[config.mk]
export PLATFORM = ihp-sg13g2
export DESIGN_NAME = chaos_iter_ctrl
export DESIGN_NICKNAME = d
export VERILOG_FILES = /design/src/rtl/chaos_ctrl_pkg.sv /design/src/rtl/chaos_timeout_cnt.sv /design/src/rtl/chaos_iter_ctrl.sv
export SDC_FILE = /design/constraint.sdc
export NUM_CORES = 1
export LEC_CHECK = 0
export ABC_AREA = 1
export BUFFER_PORTS_ARGS = -buffer_cell sg13g2_buf_4
export CORE_ASPECT_RATIO = 1.5
export CORE_MARGIN = 20
export CORE_UTILIZATION = 60
export DETAILED_ROUTE_END_ITERATION = 8
export GPL_TIMING_DRIVEN = 0
export HOLD_SLACK_MARGIN = 0.1
export PLACE_DENSITY = 0.88
export SETUP_SLACK_MARGIN = 0.05
export SYNTH_ARGS = -nofsm -noshare
export SYNTH_HDL_FRONTEND = slang
export SYNTH_SLANG_ARGS = --single-unit
[constraint.sdc]
create_clock -name clk -period 4.35 [get_ports clk]
set_clock_uncertainty 0.1 [all_clocks]
set_input_delay 0.87 -clock clk [delete_from_list [all_inputs] [get_ports clk]]
set_output_delay 0.87 -clock clk [all_outputs]
set_load 0.02 [all_outputs]
[src/rtl/chaos_ctrl_pkg.sv]
// chaos_ctrl_pkg: shared state encoding and timing defaults for the chaos iteration controller
package chaos_ctrl_pkg;
  typedef enum logic [2:0] {IDLE, ARM, ISSUE, WAIT_VALID, GAP, DONE, ERR} state_t;
  localparam int PULSE_W_DEF = 2;
  localparam int TIMEOUT_DEF = 1023;
  localparam int TMR_W = 16;
endpackage

[src/rtl/chaos_timeout_cnt.sv]
// chaos_timeout_cnt: loadable down-counter whose expire flags the last cycle of a loaded interval
module chaos_timeout_cnt #(
  parameter int W = 16
) (
  input  logic         clk,
  input  logic         rst_n,
  input  logic         clr,
  input  logic         load,
  input  logic [W-1:0] load_val,
  output logic         expire
);
  logic [W-1:0] cnt_q, cnt_d;
  always_comb cnt_d = clr ? '0 : load ? load_val : (cnt_q != '0) ? cnt_q - W'(1) : cnt_q;
  always_ff @(posedge clk) cnt_q <= !rst_n ? '0 : cnt_d;
  assign expire = cnt_q == W'(1);
endmodule

[src/rtl/chaos_iter_ctrl.sv]
// chaos_iter_ctrl: sequences calcu_ctrl iterations of a chaotic core in burst or continuous runs
module chaos_iter_ctrl
  import chaos_ctrl_pkg::*;
#(
  parameter int CNT_W   = 16,
  parameter int PULSE_W = PULSE_W_DEF,
  parameter int TIMEOUT = TIMEOUT_DEF
) (
  input  logic             clk,
  input  logic             rst_n,
  input  logic             start,
  input  logic             abort,
  input  logic             cont_mode,
  input  logic [CNT_W-1:0] iter_num,
  input  logic [7:0]       gap_cycles,
  input  logic             busy,
  input  logic             n1_valid,
  output logic             calcu_ctrl,
  output logic             pair_vld,
  output logic [CNT_W-1:0] iter_cnt,
  output logic             running,
  output logic             done,
  output logic             err_timeout,
  output logic             err_spurious
);
  state_t state_q, state_d;
  logic [CNT_W-1:0] iter_cnt_q, iter_cnt_d, iter_num_q, iter_num_d, cnt_inc;
  logic [7:0] gap_q, gap_d;
  logic cont_q, cont_d, phase_q, phase_d, busy_q;
  logic calcu_ctrl_q, pair_vld_q, pair_vld_d, running_q, done_q, done_d;
  logic err_to_q, err_to_d, err_sp_q, err_sp_d;
  logic pg_load, pg_clr, pg_exp, to_load, to_clr, to_exp;
  logic [TMR_W-1:0] pg_val;
  assign cnt_inc = iter_cnt_q + CNT_W'(1);
  always_comb begin
    state_d = state_q;
    iter_cnt_d = iter_cnt_q;
    iter_num_d = iter_num_q;
    gap_d = gap_q;
    cont_d = cont_q;
    phase_d = phase_q;
    pair_vld_d = 1'b0;
    done_d = 1'b0;
    err_to_d = err_to_q;
    err_sp_d = err_sp_q;
    pg_load = 1'b0;
    pg_val = '0;
    to_load = 1'b0;
    if (abort) state_d = IDLE;
    else
      case (state_q)
        IDLE, DONE, ERR: begin
          err_sp_d = err_sp_q | n1_valid;
          if (start) begin
            cont_d = cont_mode;
            iter_num_d = iter_num;
            gap_d = gap_cycles;
            iter_cnt_d = '0;
            phase_d = 1'b0;
            err_to_d = 1'b0;
            err_sp_d = 1'b0;
            done_d = !cont_mode && iter_num == '0;
            state_d = done_d ? DONE : ARM;
          end
        end
        ARM: begin
          err_sp_d = err_sp_q | n1_valid;
          if (!busy_q) begin
            state_d = ISSUE;
            pg_load = 1'b1;
            pg_val = TMR_W'(PULSE_W);
            to_load = 1'b1;
          end
        end
        ISSUE, WAIT_VALID: begin
          if (n1_valid) begin
            iter_cnt_d = cnt_inc;
            phase_d = !phase_q;
            pair_vld_d = phase_q;
            done_d = !cont_q && cnt_inc == iter_num_q;
            state_d = done_d ? DONE : gap_q == '0 ? ARM : GAP;
            pg_load = state_d == GAP;
            pg_val = TMR_W'(gap_q);
          end else if (to_exp) begin
            state_d = ERR;
            err_to_d = 1'b1;
          end else if (state_q == ISSUE && pg_exp) state_d = WAIT_VALID;
        end
        GAP: begin
          err_sp_d = err_sp_q | n1_valid;
          if (pg_exp) state_d = ARM;
        end
        default: state_d = IDLE;
      endcase
  end
  assign pg_clr = !(state_d inside {ISSUE, GAP});
  assign to_clr = !(state_d inside {ISSUE, WAIT_VALID});
  chaos_timeout_cnt #(.W(TMR_W)) u_pg_tmr (
    .clk(clk), .rst_n(rst_n), .clr(pg_clr), .load(pg_load), .load_val(pg_val), .expire(pg_exp)
  );
  chaos_timeout_cnt #(.W(TMR_W)) u_to_tmr (
    .clk(clk), .rst_n(rst_n), .clr(to_clr), .load(to_load), .load_val(TMR_W'(TIMEOUT)), .expire(to_exp)
  );
  always_ff @(posedge clk)
    if (!rst_n) begin
      state_q <= IDLE;
      iter_cnt_q <= '0;
      iter_num_q <= '0;
      gap_q <= '0;
      cont_q <= 1'b0;
      phase_q <= 1'b0;
      busy_q <= 1'b1;
      calcu_ctrl_q <= 1'b0;
      pair_vld_q <= 1'b0;
      running_q <= 1'b0;
      done_q <= 1'b0;
      err_to_q <= 1'b0;
      err_sp_q <= 1'b0;
    end else begin
      state_q <= state_d;
      iter_cnt_q <= iter_cnt_d;
      iter_num_q <= iter_num_d;
      gap_q <= gap_d;
      cont_q <= cont_d;
      phase_q <= phase_d;
      busy_q <= busy;
      calcu_ctrl_q <= state_d == ISSUE;
      pair_vld_q <= pair_vld_d;
      running_q <= !(state_d inside {IDLE, DONE, ERR});
      done_q <= done_d;
      err_to_q <= err_to_d;
      err_sp_q <= err_sp_d;
    end
  assign calcu_ctrl = calcu_ctrl_q;
  assign pair_vld = pair_vld_q;
  assign iter_cnt = iter_cnt_q;
  assign running = running_q;
  assign done = done_q;
  assign err_timeout = err_to_q;
  assign err_spurious = err_sp_q;
endmodule
==> flow_summary_export.csv <==
group,metric,value,unit
yosys,yosys-top-cells-count,"97 x nand2_1, 91 x inv_1, 84 x dfrbpq_1, 61 x nor2_1, 53 x a21oi_1",
yosys,ys_seq_elements,84,
floorplanning,die_area,0.02568,mm^2
pwr,power_density,181.7,mW/mm^2
worst_setup_path,r2r_cells,22,
worst_setup_path,critPathMaxFanout,8,
floorplanning,io_pins,53,
routing,drtPass1Iterations,5,
outcome,violations,"max-fanout violations",
timing,slew_headroom,87.78,%
routing,routed_via_density,5.678,
floorplanning,die_h,186.5,um
worst_setup_path,crit_path_end_kind,"register",
clock_network,cts_tree,"done",
global_routing,grt_overflow_total,0,
worst_setup_path,cp_cell_sequence,"nand3_1, buf_4, nor3_2, nand4_1, nor3_2, nand3_1, nor3_2, nand3_1, nand2_2, nand2_2, nand2_1, nand3_1, nand2_1, nand2_2, nand2_2, nand3_1, nor2_2, nor2b_2, buf_8, buf_16, buf_1, nor2b_2",
pwr,irDropWorstVdd,0.002246,V
timing,finalCriticalPeriod,3.123,ns
timing,min_period_over_period,71.80,%
yosys,synth_warnings,1,
worst_setup_path,cp.arrival,3.20,ns
worst_setup_path,critPathMostFrequentCell,"nand3_1",
yosys,synthCells,610,
worst_setup_path,start_kind,"register",
yosys,yosys.area.top_type,"dfrbpq_1",
floorplanning,core_area,0.01400,mm^2
cells_and_area,synthToLayoutAreaGrowth,26.65,%
routing,ant_nets,0,
timing,rsz0062_at_grt,"false",
cells_and_area,nNetsFinal,811,
floorplanning,die_w,137.7,um
routing,vias,4486,
clock_network,cts.sinks,84,
global_routing,grt_max_degree,17,
global_routing,grtUsageTotal,9.691,%
outcome,outcome,"finished with violations",
clock_network,tritoncts.num_buffers,17,
clock_network,clk_path_buf_depth,2,
yosys,synthTopCellsByArea,"dfrbpq_1 48%, nand2_1 8.2%, inv_1 5.8%",
routing,wl,17140,um
yosys,ys.flop_type,"dfrbpq_1",
placement,portBuffers,52,
timing,tightest_slew,0.3065,ns
global_routing,antenna_found_initial,0,
clock_network,cts-resized-gates,0,
floorplanning,n_tap_cell,0,
worst_setup_path,critPathMaxStageDelay,0.27,ns
clock_network,cts.root.buffer_cell,"buf_8",
routing,drc,0,
yosys,ys_types,29,
clock_network,cts_setup_buffers,0,
timing,fmax,320.2,MHz
clock_network,hold_buffers,0,
hold_path,hp-class,"reg2reg",
timing,finalSetupTns,0,ns
placement,dpl_cell_area,0.01006,mm^2
worst_setup_path,crit_type,"reg2reg",
yosys,synth_top_area_share,47.93,%
flow_run,maxCapViolCount,0,
pwr,p_leak,269.0,nW
routing,wl_per_cell,21.69,um
timing,hold_viol,0,
placement,gp_congestion,0.5434,
clock_network,clk_latency,0.30,ns
cells_and_area,drive_above_1_share,12.53,%
global_routing,use_metal2,29.11,%
worst_setup_path,slowest_stage,"nand4_1",
cells_and_area,nFillCells,605,
yosys,syn_area_per_cell,14.07,um^2
yosys,yosysSeqAreaShare,47.93,%
worst_setup_path,cp.required,4.42,ns
global_routing,grt_use_metal4,0.4516,%
yosys,syn_area,0.008586,mm^2
global_routing,grt_pass1_wl,27760,um
placement,dp_hpwl,13480,um
timing,drv_fanout,1,
floorplanning,initial_core_util,61.34,%
cells_and_area,num_antenna_cells,0,
timing,drv_slew,0,
global_routing,grt_pass1_vias,4378,
timing,setup_viol,0,
global_routing,busiest_layer,"Metal2",
yosys,yosysMostFrequentCell,"nand2_1",
clock_network,htree_levels,4,
global_routing,grt_util_metal3,11.83,%
hold_path,min_path_cells,2,
floorplanning,fp-row-count,38,
cells_and_area,design_area,0.01087,mm^2
clock_network,path_clk_slew,0.03,ns
routing,drt_iter0_drc,285,
## worst max-delay path: cells and delay by family (launching register included)
family | cells | cell delay (ns)
buf+inv | 4 | 0.45
flops | 1 | 0.25
simple gates | 18 | 2.15
## layout make-up
class,instances,area (um^2),share of cell area (%)
tie,84,609.6,5.607
multi-input combinational,411,3716,34.17
buffer,22,244.9,2.253
sequential,84,4115,37.84
inverter,92,502.6,4.622
timing repair buffer,68,870.9,8.009
clock inverter,12,65.32,0.6007
clock buffer,17,749.3,6.891
## through the flow
step | power (mW) | utilization (%) | cells | worst slack [ns] | hold WS (ns)
2_1_floorplan | 1.133 | - | 693 | 1.988 | 0.1697
6_report | 1.976 | 77.69 | 790 | 1.227 | 0.2024
3_3_place_gp | 1.165 | 71.04 | 745 | 1.596 | 0.1856
3_5_place_dp | 1.172 | 71.87 | 761 | 1.271 | 0.1946
4_1_cts | 1.982 | 77.69 | 790 | 1.224 | 0.2033
5_1_grt | 2.028 | 77.69 | 790 | 0.8685 | 0.2172
## cells by family after synthesis
family | Yosys count | synth area share, %
simple gates | 287 | 28.57
buf+inv | 114 | 8.707
compound gates | 104 | 11.32
flops | 84 | 47.93
xor+xnor | 20 | 3.381
other cells | 1 | 0.08454
## final timing paths
kind	from	to	slack [ns]
max	iter_cnt[0]$_SDFFE_PN0P_	u_pg_tmr.cnt_q[10]$_SDFFE_PN0P_	1.23
max reg2reg	iter_cnt[0]$_SDFFE_PN0P_	u_pg_tmr.cnt_q[10]$_SDFFE_PN0P_	1.23
min	iter_num_q[0]$_SDFFE_PN0P_	iter_num_q[0]$_SDFFE_PN0P_	0.20
min reg2reg	iter_num_q[0]$_SDFFE_PN0P_	iter_num_q[0]$_SDFFE_PN0P_	0.20
## registers in the layout, summed over array words and instances, names as in the netlist
signal and flops:
err_timeout 1, u_pg_tmr.cnt_q 16, err_spurious 1, cont_q 1
iter_num_q 16, phase_q 1, running 1, u_to_tmr.cnt_q 16
iter_cnt 16, done 1, calcu_ctrl 1, state_q 3
pair_vld 1, busy_q 1, gap_q 8
## layer usage
layer   routed length, um  share of wire (%)  vias to the layer above
Metal1                  -                  -                     2310
Metal2               9890                 58                     1989
Metal3               6114                 36                      183
Metal4               1109                6.5                        4
Metal5                 25               0.15                        -
## placed cells by master, fill, tap and decap left out
master    instances
xnor2_1          19
and3_1            1
tiehi            84
nor2b_1          14
nor2_1           61
nor2b_2          12
nor3_2            3
nand2_1          97
buf_4            54
nand3_1          29
o21ai_1          37
dfrbpq_1         84
a221oi_1          1
nand2_2           6
buf_1            33
buf_16           17
xor2_1            1
inv_2             1
nor2_2            3
nor4_1           15
or4_1             2
and2_1            2
nand4_1           7
buf_8             3
inv_1           103
a21oi_1          53
a22oi_1          13
nor3_1           19
nand2b_1         16
## power by group
group	internal (mW)	switching (mW)
Sequential	1.07	0.00678
Combinational	0.0353	0.0559
Clock	0.558	0.251
Note: power is estimated with default switching activity, not from simulation.
